<file path="src/rtl/y86_pkg.sv">
// Shared Y86-64 encodings and the pipeline-control state type.
// Latency: none (constants and types only).
// Backpressure: not applicable.
package y86_pkg;

   // Status codes carried down the pipe
   localparam logic [1:0] STAT_AOK = 2'd0;
   localparam logic [1:0] STAT_HLT = 2'd1;
   localparam logic [1:0] STAT_ADR = 2'd2;
   localparam logic [1:0] STAT_INS = 2'd3;

   // Instruction codes
   localparam logic [3:0] I_HALT   = 4'h0;
   localparam logic [3:0] I_NOP    = 4'h1;
   localparam logic [3:0] I_CMOVXX = 4'h2;
   localparam logic [3:0] I_IRMOVQ = 4'h3;
   localparam logic [3:0] I_RMMOVQ = 4'h4;
   localparam logic [3:0] I_MRMOVQ = 4'h5;
   localparam logic [3:0] I_OPQ    = 4'h6;
   localparam logic [3:0] I_JXX    = 4'h7;
   localparam logic [3:0] I_CALL   = 4'h8;
   localparam logic [3:0] I_RET    = 4'h9;
   localparam logic [3:0] I_PUSHQ  = 4'hA;
   localparam logic [3:0] I_POPQ   = 4'hB;

   // "No register" ID
   localparam logic [3:0] RNONE = 4'hF;

   typedef enum logic [1:0] {
      INIT   = 2'd0,
      RUN    = 2'd1,
      HALTED = 2'd2
   } ctrl_state_t;

endpackage

</file>
<file path="src/rtl/pipe_hazard_detect.sv">
// Hazard classification for the Y86-64 pipe: load-use, mispredict, ret pending, exception.
// Latency: purely combinational, zero cycles.
// Backpressure: none; results feed the stall/bubble muxing in pipe_ctrl.
module pipe_hazard_detect
   import y86_pkg::*;
(
   input  logic [3:0] D_icode,
   input  logic [3:0] d_srcA,
   input  logic [3:0] d_srcB,
   input  logic [3:0] E_icode,
   input  logic [3:0] E_dstM,
   input  logic       e_cnd,
   input  logic [3:0] M_icode,
   input  logic [1:0] m_stat,
   input  logic [1:0] W_stat,
   output logic       load_use,
   output logic       mispred,
   output logic       ret_pend,
   output logic       exc
);

   // Classify the current pipeline contents into the four hazard terms
   always_comb begin
      load_use = ((E_icode == I_MRMOVQ) || (E_icode == I_POPQ)) &&
                 (E_dstM != RNONE) &&
                 ((E_dstM == d_srcA) || (E_dstM == d_srcB));
      // Branches are predicted taken, so a not-taken jXX in E is a mispredict
      mispred  = (E_icode == I_JXX) && !e_cnd;
      ret_pend = (D_icode == I_RET) || (E_icode == I_RET) || (M_icode == I_RET);
      exc      = (m_stat != STAT_AOK) || (W_stat != STAT_AOK);
   end

endmodule

</file>
<file path="src/rtl/pipe_ctrl.sv">
// Y86-64 pipeline control: post-reset flush, per-stage stall/bubble, set_cc, terminal halt.
// Latency: controls are combinational from state and inputs; state changes on the next clk edge.
// Backpressure: stalls hold upstream stages; perf counters (PIPE_CTRL_PERF_EN) count RUN cycles only.
module pipe_ctrl
   import y86_pkg::*;
#(
   parameter int FLUSH_CYCLES = 5,
   parameter int CNT_W        = 32
)(
   input  logic             clk,
   input  logic             rst_n,
   input  logic [3:0]       D_icode,
   input  logic [3:0]       d_srcA,
   input  logic [3:0]       d_srcB,
   input  logic [3:0]       E_icode,
   input  logic [3:0]       E_dstM,
   input  logic             e_cnd,
   input  logic [3:0]       M_icode,
   input  logic [1:0]       m_stat,
   input  logic [1:0]       W_stat,
   output logic             F_stall,
   output logic             D_stall,
   output logic             D_bubble,
   output logic             E_bubble,
   output logic             M_bubble,
   output logic             W_stall,
   output logic             W_bubble,
   output logic             set_cc,
   output logic             halted,
   output logic [1:0]       halt_stat,
   output logic [CNT_W-1:0] cycle_cnt,
   output logic [CNT_W-1:0] stall_cnt,
   output logic [CNT_W-1:0] bubble_cnt
);

   localparam int FW = (FLUSH_CYCLES > 1) ? $clog2(FLUSH_CYCLES) : 1;
   localparam logic [FW-1:0] FLUSH_LAST = FW'(FLUSH_CYCLES - 1);

   ctrl_state_t   state_q, state_d;
   logic [FW-1:0] flush_cnt_q, flush_cnt_d;
   logic [1:0]    halt_stat_q, halt_stat_d;

   logic load_use, mispred, ret_pend, exc;

   pipe_hazard_detect u_hazard (
      .D_icode  (D_icode),
      .d_srcA   (d_srcA),
      .d_srcB   (d_srcB),
      .E_icode  (E_icode),
      .E_dstM   (E_dstM),
      .e_cnd    (e_cnd),
      .M_icode  (M_icode),
      .m_stat   (m_stat),
      .W_stat   (W_stat),
      .load_use (load_use),
      .mispred  (mispred),
      .ret_pend (ret_pend),
      .exc      (exc)
   );

   // State, flush counter and captured halt status
   always_ff @(posedge clk or negedge rst_n) begin
      if (!rst_n) begin
         state_q     <= INIT;
         flush_cnt_q <= '0;
         halt_stat_q <= STAT_AOK;
      end else begin
         state_q     <= state_d;
         flush_cnt_q <= flush_cnt_d;
         halt_stat_q <= halt_stat_d;
      end
   end

   // Next state plus per-stage controls; INIT values double as reset values
   always_comb begin
      state_d     = state_q;
      flush_cnt_d = flush_cnt_q;
      halt_stat_d = halt_stat_q;
      F_stall     = 1'b1;
      D_stall     = 1'b0;
      D_bubble    = 1'b1;
      E_bubble    = 1'b1;
      M_bubble    = 1'b1;
      W_stall     = 1'b0;
      W_bubble    = 1'b1;
      set_cc      = 1'b0;
      halted      = 1'b0;
      unique case (state_q)
         INIT: begin
            flush_cnt_d = flush_cnt_q + 1'b1;
            if (flush_cnt_q == FLUSH_LAST) begin
               state_d = RUN;
            end
         end
         RUN: begin
            F_stall  = load_use | ret_pend;
            D_stall  = load_use;
            // Mispredict wins in decode; load-use keeps the ret bubble out of a stalled D
            D_bubble = mispred | (ret_pend & ~load_use);
            E_bubble = mispred | load_use;
            M_bubble = exc;
            W_stall  = (W_stat != STAT_AOK);
            W_bubble = 1'b0;
            set_cc   = (E_icode == I_OPQ) && !exc;
            if (W_stat != STAT_AOK) begin
               state_d     = HALTED;
               halt_stat_d = W_stat;
            end
         end
         HALTED: begin
            F_stall  = 1'b1;
            D_stall  = 1'b1;
            D_bubble = 1'b0;
            E_bubble = 1'b0;
            M_bubble = 1'b0;
            W_stall  = 1'b1;
            W_bubble = 1'b0;
            halted   = 1'b1;
         end
         default: begin
            state_d = INIT;
         end
      endcase
   end

   assign halt_stat = halt_stat_q;

`ifdef PIPE_CTRL_PERF_EN
   // Performance counters advance only while running, wrapping naturally
   always_ff @(posedge clk or negedge rst_n) begin
      if (!rst_n) begin
         cycle_cnt  <= '0;
         stall_cnt  <= '0;
         bubble_cnt <= '0;
      end else if (state_q == RUN) begin
         cycle_cnt <= cycle_cnt + 1'b1;
         if (F_stall) begin
            stall_cnt <= stall_cnt + 1'b1;
         end
         if (D_bubble || E_bubble) begin
            bubble_cnt <= bubble_cnt + 1'b1;
         end
      end
   end
`else
   assign cycle_cnt  = '0;
   assign stall_cnt  = '0;
   assign bubble_cnt = '0;
`endif

endmodule

</file>
<file path="config.mk">
export PLATFORM = asap7
export DESIGN_NAME = pipe_ctrl
export DESIGN_NICKNAME = d
export VERILOG_FILES = /design/src/rtl/y86_pkg.sv /design/src/rtl/pipe_hazard_detect.sv /design/src/rtl/pipe_ctrl.sv
export SDC_FILE = /design/constraint.sdc
export NUM_CORES = 1
export LEC_CHECK = 0
export ABC_AREA = 1
export BUFFER_PORTS_ARGS = -buffer_cell BUFx4_ASAP7_75t_R
export CORE_UTILIZATION = 39
export CORNER = TC
export DETAILED_ROUTE_END_ITERATION = 8
export PLACE_DENSITY = 0.83
export SLEW_MARGIN = 10
export SYNTH_ARGS = -nofsm -noshare
export SYNTH_HDL_FRONTEND = slang
export SYNTH_SLANG_ARGS = --single-unit
</file>
<file path="constraint.sdc">
# times in ps, capacitances in fF
create_clock -name clk -period 230 [get_ports clk]
set_input_delay 11.5 -clock clk [delete_from_list [all_inputs] [get_ports clk]]
set_output_delay 11.5 -clock clk [all_outputs]
set_load 0.5 [all_outputs]
</file>
==> results of run 1 <==
power groups by stage:
stage / Clock, mW / Combinational, mW / Sequential [mW]
6_report: 0.0302 / 0.0424 / 0.0226
2_1_floorplan: 0 / 0.0484 / 0.0232
5_1_grt: 0.0323 / 0.0458 / 0.0226
3_5_place_dp: 0 / 0.0403 / 0.0232
4_1_cts: 0.0306 / 0.0410 / 0.0226
3_3_place_gp: 0 / 0.0400 / 0.0232
worst paths after layout:
path / start / end / slack, ps / depth (start not counted)
min in group clk: W_stat[1] / halt_stat[1] / 9 / 3
hold / removal: rst_n / halt_stat[0] / 7 / 3
setup reg to reg: state_q[0] / flush_cnt_q[2] / 13 / 6
hold reg to reg: halt_stat[1] / halt_stat[1] / 57 / 1
setup / recovery: state_q[0] / set_cc / 4 / 4
max in group asynchronous: rst_n / state_q[0] / 209 / 3
cell usage in the layout, fill, tap and decap left out, drive strengths merged:
| master | instances |
|---|---|
| AOI21 | 4 |
| DFFASRHQN | 7 |
| INV | 12 |
| XNOR2 | 8 |
| OAI22 | 1 |
| TIELO | 96 |
| AND5 | 1 |
| XOR2 | 3 |
| OAI21 | 2 |
| AND3 | 3 |
| BUF | 54 |
| AO21 | 3 |
| NAND3 | 2 |
| NOR2 | 13 |
| OR3 | 1 |
| AND2 | 3 |
| TIEHI | 7 |
| NAND2 | 17 |
| OA21 | 1 |
cell families after synthesis:
family | after synthesis | synth area share (%)
DFF | 7 | 14.8
buffers and inverters | 108 | 42.6
AOI/OAI and AO/OA | 11 | 6.77
xor gates and xnor gates | 11 | 10.5
other | 2 | 0.489
and+or+nand+nor | 40 | 24.8
what timing repair did:
action,CTS,global route
endpoints found under the setup margin,3,5
hold buffers,2,0
hold endpoints to repair,7,0
setup buffers,3,3
pin swaps,5,3
gates resized for setup,7,2
final cells by class:
| cell class | instances | area (sq um) |
|---|---|---|
| fill | 270 | 21.2 |
| multi-input combinational | 62 | 7.65 |
| timing repair buffer | 50 | 5.09 |
| tie | 103 | 4.51 |
| sequential | 7 | 2.65 |
| tap | 48 | 1.40 |
| inverter | 12 | 0.627 |
| clock buffer | 4 | 0.292 |
registers in the layout, summed over array words and instances, names as in the netlist:
| name | count |
|---|---|
| state_q | 2 |
| halt_stat | 2 |
| flush_cnt_q | 3 |
tightest hold or removal path, delay by kind of cell:
| kind | cells | cell delay [ps] |
|---|---|---|
| buffers and inverters | 3 | 61 |
through the flow:
step | TNS [ps] | cells | setup slack, ps | utilization (%) | cell area, sq um
floorplan | 0 | 280 | 40.4 | - | 22.3
detailed placement | 0 | 274 | 21.8 | 48.3 | 21.0
CTS | 0 | 283 | 0.689 | 50.4 | 21.9
global route | -6.49 | 286 | -3.11 | 51.2 | 22.2
global placement | 0 | 274 | 24.8 | 48.3 | 21.0
finish | 0 | 286 | 3.76 | 51.2 | 22.2
layer usage:
metal | part of all wire [%] | vias up | wire length, microns | GRT usage [%]
M3 | 42 | 152 | 151 | 9.93
M2 | 24 | 506 | 86 | 8.71
M6 | 0 | 0 | 0 | 0
M7 | 0 | - | 0 | 0
M4 | 23 | 69 | 82 | 5.68
M5 | 12 | 0 | 42 | 4.26
M1 | - | 454 | - | -
==> flow_metrics.tcl, run 1 <==
set metrics [dict create \
    ios 138 \
    die_w_microns 8.77 \
    syn_area_sq_um 17.9 \
    maxSlewHeadroom_pct 84.8 \
    worstPathBufferInverterCount 1 \
    clk_path_buf_depth 2 \
    layout-drive-gt1-share_pct 33.2 \
    holdWs_ps 6.77 \
    yosys_most_used_dff "DFFASRHQNx1" \
    vias 1181 \
    status "complete, no violations" \
    synth.area.top_cells "BUFx2 39%, DFFASRHQNx1 15%, XNOR2x1 7.8%, NAND2x1 6.4%, NOR2x1 4.4%" \
    grt_max_degree 8 \
    synth_most_common_cell "BUFx2" \
    synth_seq_area_share_pct 14.8 \
    p_leak_nw 17.6 \
    cp_top_family "simple AND/OR/NAND/NOR gates" \
    cp_slowest_cell "DFFASRHQNx1" \
    cts-root-buf "BUFx2" \
    cts_tree "built" \
    drv_slew 0 \
    core_sq_um 43.4 \
    die_h_microns 8.77 \
    drt_wl_total_microns 363 \
    drt_iter0_drc 1 \
    power_frac_seq_pct 23.8 \
    min_path_type "input port to async pin" \
    clk_pin_slew_ps 15 \
    row_count 24 \
    p_per_area_nw_per_um2 4290 \
    syn_area_per_cell_sq_um 0.0999 \
    place_congestion 0.499 \
    yosysTopAreaCell "BUFx2" \
    cap_viol_max_count 0 \
    diodes 0 \
    p_int_mw 0.0599 \
    rsz0062_at_grt "true" \
    p_switching_mw 0.0354 \
    ys_ff_latch 7 \
    grt_pass1_wl_microns 559 \
    power.share.clock_pct 31.7 \
    grt_usage_pct 5.70 \
    finalSetupViolCount 0 \
    dr.pass1.iters 2 \
    post-route-drc-count 0 \
    pwr-share-comb_pct 44.5 \
    clock_sinks 7 \
    synth_top_area_share_pct 39.2 \
    min_period_over_period_pct 98.4 \
    antenna_left 0 \
    cpPeakStageDelay_ps 75 \
    grt_overflow 0 \
    crit_arrival_ps 215 \
    crit_type "register to primary output" \
    vias_per_cell 4.13 \
    start_util_pct 41.2 \
    skew_ps 1.82 \
    cts_max_level 1 \
    synth.distinct_cells 23 \
    critPathLaunchType "register" \
    synthCells 179 \
    final_nets 270 \
    wire_per_inst_microns 1.27 \
    area_growth_pct 24.3 \
    critPathCaptureType "primary output" \
    hold_viol 0 \
    port_buffers 41 \
    dpl.hpwl_microns 343 \
    synth-warning-count 1 \
    swShare_pct 37.1 \
    cts_buffers 3 \
    dieArea_sq_um 76.9 \
    async_reset_ff_share_pct 100 \
    tightest_slew_ps 48.7 \
    clock.fmax_mhz 4420 \
    cp_max_fo 3 \
    grt_pass1_vias 1333 \
    clock_latency_ps 37 \
    synth_common_cells "96 x BUFx2, 13 x NAND2x1, 9 x NOR2x1" \
    finalPower_mw 0.0953 \
    crit_chain "NOR2x2 > AND3x4 > AND5x2 > BUFx6f" \
    crit_required_ps 219 \
    period_needed_ps 226 \
    peakVddDrop_mv 1.33 \
]
No activity file was read; power rests on OpenSTA's default activity.
==> run 2, diff against run 1 <==
ABC_AREA = unset   (was 1)
CORE_UTILIZATION = 37   (was 39)
PLACE_DENSITY = 0.82   (was 0.83)
==> flow_metrics.tcl, run 2 <==
set metrics [dict create \
    status "finished with violations" \
    violations "setup timing" \
    cts_max_level 1 \
    finalPower_mw 0.106 \
    r2r_start "state_q[0]" \
    start_util_pct 37.9 \
    ff_latch_area_sq_um 2.65 \
    synth.distinct_cells 27 \
    synth-warning-count 1 \
    die_w_microns 8.59 \
    crit_required_ps 219 \
    antenna_left 0 \
    p_leak_nw 16.2 \
    dpl.hpwl_microns 322 \
    dp_cells 264 \
    skew_ps 3.37 \
    vias 1180 \
    critPathLaunchType "register" \
    final_nets 258 \
    grt_pass1_vias 1236 \
    clock_latency_ps 38 \
    synth_seq_area_share_pct 16.5 \
    clk_pin_slew_ps 17 \
    syn_area_sq_um 16.1 \
    yosysTopAreaCell "BUFx2" \
    hold_viol 0 \
    row_count 24 \
    hold_path_startpoint "W_stat[1]" \
    clk_path_buf_depth 2 \
    crit_type "register to primary output" \
    cts_buffers 3 \
    ios 138 \
    crit_chain "INVx1 > AND2x4 > AND3x1 > AND5x1 > BUFx4f" \
    syn_area_per_cell_sq_um 0.0962 \
    nFillCells 262 \
    min_period_over_period_pct 103 \
    largest_register "flush_cnt_q" \
    port_buffers 41 \
    diodes 0 \
    grt_usage_pct 5.50 \
    layout-drive-gt1-share_pct 33.2 \
    synth_most_common_cell "BUFx2" \
    final_cells 274 \
    synth_common_cells "96 x BUFx2, 12 x INVx1, 7 x DFFASRHQNx1, 7 x XOR2x2, 6 x NAND2x1" \
    crit_arrival_ps 226 \
    critPathCaptureType "primary output" \
    cpPeakStageDelay_ps 61 \
    clock_sinks 7 \
    tightest_slew_ps 52.9 \
    mostFrequentLayoutCell "TIELOx1" \
    wire_per_inst_microns 1.26 \
    place_congestion 0.496 \
    post-route-drc-count 0 \
    dr.pass1.iters 2 \
    yosys_most_used_dff "DFFASRHQNx1" \
    crit_path_start "state_q[0]" \
    cp_max_fo 5 \
    clock.fmax_mhz 4210 \
    grt_max_degree 8 \
    drt_wl_total_microns 345 \
    synth.area.top_cells "BUFx2 44%, DFFASRHQNx1 17%, XOR2x2 7.0%, INVx1 3.3%, NAND2x1 3.3%" \
    rsz0062_at_grt "true" \
    period_needed_ps 238 \
    setup_tns_ps -14.2 \
    grt_pass1_wl_microns 521 \
    core_sq_um 42.3 \
    setup_slack_ps -7.80 \
    vias_per_cell 4.31 \
    cts-root-buf "BUFx2" \
    cts_tree "built" \
    die_h_microns 8.59 \
    mostFrequentLayoutCells "96 x TIELOx1, 38 x BUFx4, 11 x INVx1" \
    area_growth_pct 27.6 \
    p_per_area_nw_per_um2 5150 \
    grt_overflow 0 \
    multi_input_area_sq_um 5.92 \
    peakVddDrop_mv 1.87 \
    drv_slew 0 \
    finalSetupViolCount 2 \
    holdWs_ps 3.18 \
    min_path_type "input port to register" \
    cap_viol_max_count 0 \
    drt_iter0_drc 18 \
    maxSlewHeadroom_pct 83.5 \
    dieArea_sq_um 73.8 \
    ys_ff_latch 7 \
    synth_top_area_share_pct 43.6 \
    synthCells 167 \
    cp_slowest_cell "DFFASRHQNx1" \
    place_worst_setup_slack_ps 20.6 \
    async_reset_ff_share_pct 100 \
    largest_register_ffs 3 \
]
[run 2: cell types whose count changed after synthesis, sizes merged, moves of 2 or more]
cell / change
OR3: +2
AOI21: -2
XOR2: +5
NAND2: -11
OR4: +3
NAND3: -2
XNOR2: -5
AND4: +3
NOR2: -10
[run 2: cell type report]
cell class	instances	share of cell area [%]
multi-input combinational	50	28.9
timing repair buffer	50	24.6
tie	103	22.0
sequential	7	12.9
tap	48	6.83
inverter	12	2.70
clock buffer	4	2.06
[run 2: cells by family (layout without fill, tap and decap cells)]
logic type	after synthesis	in the layout	share of synthesized area, %
other	2	103	0.544
AO/OA/AOI/OAI	12	12	8.98
AND/OR/NAND/NOR	27	27	16.1
XOR/XNOR	11	11	11.1
flip-flops	7	7	16.5
buffers and inverters	108	66	46.8
[run 2: critical path: cells and delay by family, from the launching register on]
kind	cells	cell delay (ps)
and+or+nand+nor	3	91
DFF	1	61
buffers and inverters	2	37
[run 2: what timing repair did]
action,CTS,global route
endpoints found under the hold margin,7,0
hold buffers,2,0
pin swaps,1,0
gates resized for setup,3,5
setup buffers,4,2
endpoints found under the setup margin,2,8
gates cloned,0,0
[run 2: per-stage QoR]
| stage | utilization, % | cell area [sq um] |
|---|---|---|
| global route | 48.4 | 20.5 |
| finish | 48.4 | 20.5 |
| CTS | 47.9 | 20.3 |
| global placement | 45.7 | 19.3 |
| floorplan | - | 20.5 |
| detailed placement | 45.7 | 19.3 |
[run 2: final timing paths]
path                                  endpoint  slack, ps  cells after the start
worst max register to register  flush_cnt_q[1]         55                      4
worst min-delay path              halt_stat[1]          3                      2
worst max-delay path                    set_cc         -8                      5
min in group asynchronous       flush_cnt_q[1]          4                      3
worst min register to register    halt_stat[1]         73                      2
max in group asynchronous           state_q[0]        209                      3
[run 2: layer usage]
metal | global-route usage (%) | routed length (microns)
M7 | 0 | 0
M6 | 0 | 0
M5 | 3.39 | 36
M4 | 4.77 | 59
M3 | 8.90 | 134
M2 | 10.4 | 116
[run 2: power breakdown]
part           total, mW  leakage, nW  internal (mW)  switching (mW)
Sequential        0.0242         1.18         0.0242               0
Clock             0.0455        0.512         0.0314          0.0141
Combinational     0.0358         14.6         0.0192          0.0166
Total              0.106         16.2         0.0748          0.0307
==> run 3, diff against run 2 <==
CORE_ASPECT_RATIO = 0.6   (was unset)
==> flow_metrics.tcl, run 3 (synthesis gave the netlist of run 2 again) <==
set metrics [dict create \
    status "finished with violations" \
    violations "setup timing" \
    cp_slowest_cell "DFFASRHQNx1" \
    period_needed_ps 232 \
    clock_latency_ps 38 \
    wire_per_inst_microns 1.46 \
    p_leak_nw 16.8 \
    min_path_type "input port to register" \
    drt_wl_total_microns 385 \
    cts-root-buf "BUFx2" \
    cpPeakStageDelay_ps 61 \
    r2r_slack_ps 40 \
    grt_overflow 0 \
    p_per_area_nw_per_um2 5180 \
    cap_viol_max_count 0 \
    vias_per_cell 4.71 \
    critPathCaptureType "primary output" \
    grt_pass1_wl_microns 551 \
    area_growth_pct 27.7 \
    tightest_slew_ps 55.2 \
    largest_register "flush_cnt_q" \
    hold_viol 0 \
    die_h_microns 7.10 \
    core_sq_um 41.2 \
    grt_max_degree 8 \
    port_buffers 41 \
    layout-drive-gt1-share_pct 33.5 \
    crit_chain "INVx1 > AND2x4 > AND3x4 > AND5x2 > BUFx6f" \
    row_count 18 \
    mostFrequentLayoutCells "96 x TIELOx1, 37 x BUFx4, 12 x INVx1" \
    nFillCells 223 \
    grt_pass1_vias 1322 \
    clk_path_buf_depth 2 \
    clock.fmax_mhz 4310 \
    clock_sinks 7 \
    clk_pin_slew_ps 16 \
    crit_arrival_ps 221 \
    cts_buffers 3 \
    vias 1239 \
    peakVddDrop_mv 1.54 \
    ios 138 \
    largest_register_ffs 3 \
    drt_iter0_drc 14 \
    dr.pass1.iters 2 \
    final_nets 259 \
    crit_type "register to primary output" \
    antenna_left 0 \
    dpl.hpwl_microns 345 \
    drv_slew 0 \
    place_worst_setup_slack_ps 20.5 \
    finalSetupViolCount 1 \
    grt_usage_pct 5.77 \
    maxSlewHeadroom_pct 82.8 \
    cp_max_fo 5 \
    mostFrequentLayoutCell "TIELOx1" \
    dieArea_sq_um 74.6 \
    diodes 0 \
    skew_ps 2.27 \
    place_congestion 0.529 \
    setup_slack_ps -2.00 \
    final_util_pct 49.8 \
    rsz0062_at_grt "true" \
    crit_required_ps 219 \
    min_period_over_period_pct 101 \
    critPathLaunchType "register" \
    die_w_microns 10.5 \
    cts_max_level 1 \
    post-route-drc-count 0 \
    start_util_pct 39.0 \
    cts_tree "built" \
]
run 3: worst max-delay path: cells and delay by family, from the launching register on:
| kind | cells | cell delay, ps |
|---|---|---|
| buffers and inverters | 2 | 36 |
| AND/OR/NAND/NOR | 3 | 85 |
| flip-flops | 1 | 61 |
run 3: final timing paths:
kind / from / endpoint / depth (start not counted)
max in group asynchronous: rst_n / flush_cnt_q[1] / 3
min in group asynchronous: rst_n / halt_stat[1] / 3
setup reg to reg: state_q[1] / flush_cnt_q[1] / 4
setup / recovery: state_q[0] / set_cc / 5
hold reg to reg: halt_stat[1] / halt_stat[1] / 2
hold / removal: W_stat[1] / halt_stat[1] / 2
run 3: what timing repair did:
item	4_1_cts	5_1_grt
setup buffers	4	1
setup endpoints to repair	3	7
gates resized for setup	7	4
pin swaps	2	1
hold endpoints to repair	7	0
hold buffers	2	0
run 3: per-layer routing:
metal	up-vias	track usage, %	wire [microns]
M4	86	5.00	77
M6	0	0	0
M3	163	8.63	140
M1	446	-	-
M5	0	6.58	70
M7	-	0	0
M2	544	9.34	97
run 3: layout make-up:
cell class | instances | area [sq um] | area share [%]
Multi-Input combinational cell | 50 | 6.15 | 30.0
Clock buffer | 4 | 0.423 | 2.06
Sequential cell | 7 | 2.65 | 12.9
Tie cell | 103 | 4.51 | 22.0
Inverter | 12 | 0.525 | 2.56
Tap cell | 36 | 1.05 | 5.12
Timing Repair Buffer | 51 | 5.21 | 25.4
run 3: where the power goes:
part           internal, mW  switching (mW)
Combinational        0.0192          0.0174
Sequential           0.0242               0
Clock                0.0314          0.0139
Total                0.0749          0.0313
run 3: through the flow:
stage	hold WS [ps]	instance area, sq um	power, mW	TNS, ps	instances
floorplan	-9.66	20.5	0.0675	0	268
global placement	12.3	19.0	0.0585	0	252
detailed placement	12.3	19.0	0.0587	0	252
CTS	3.64	20.3	0.105	-0.614	262
global route	2.24	20.5	0.111	-27.5	263
finish	4.16	20.5	0.106	-2.00	263
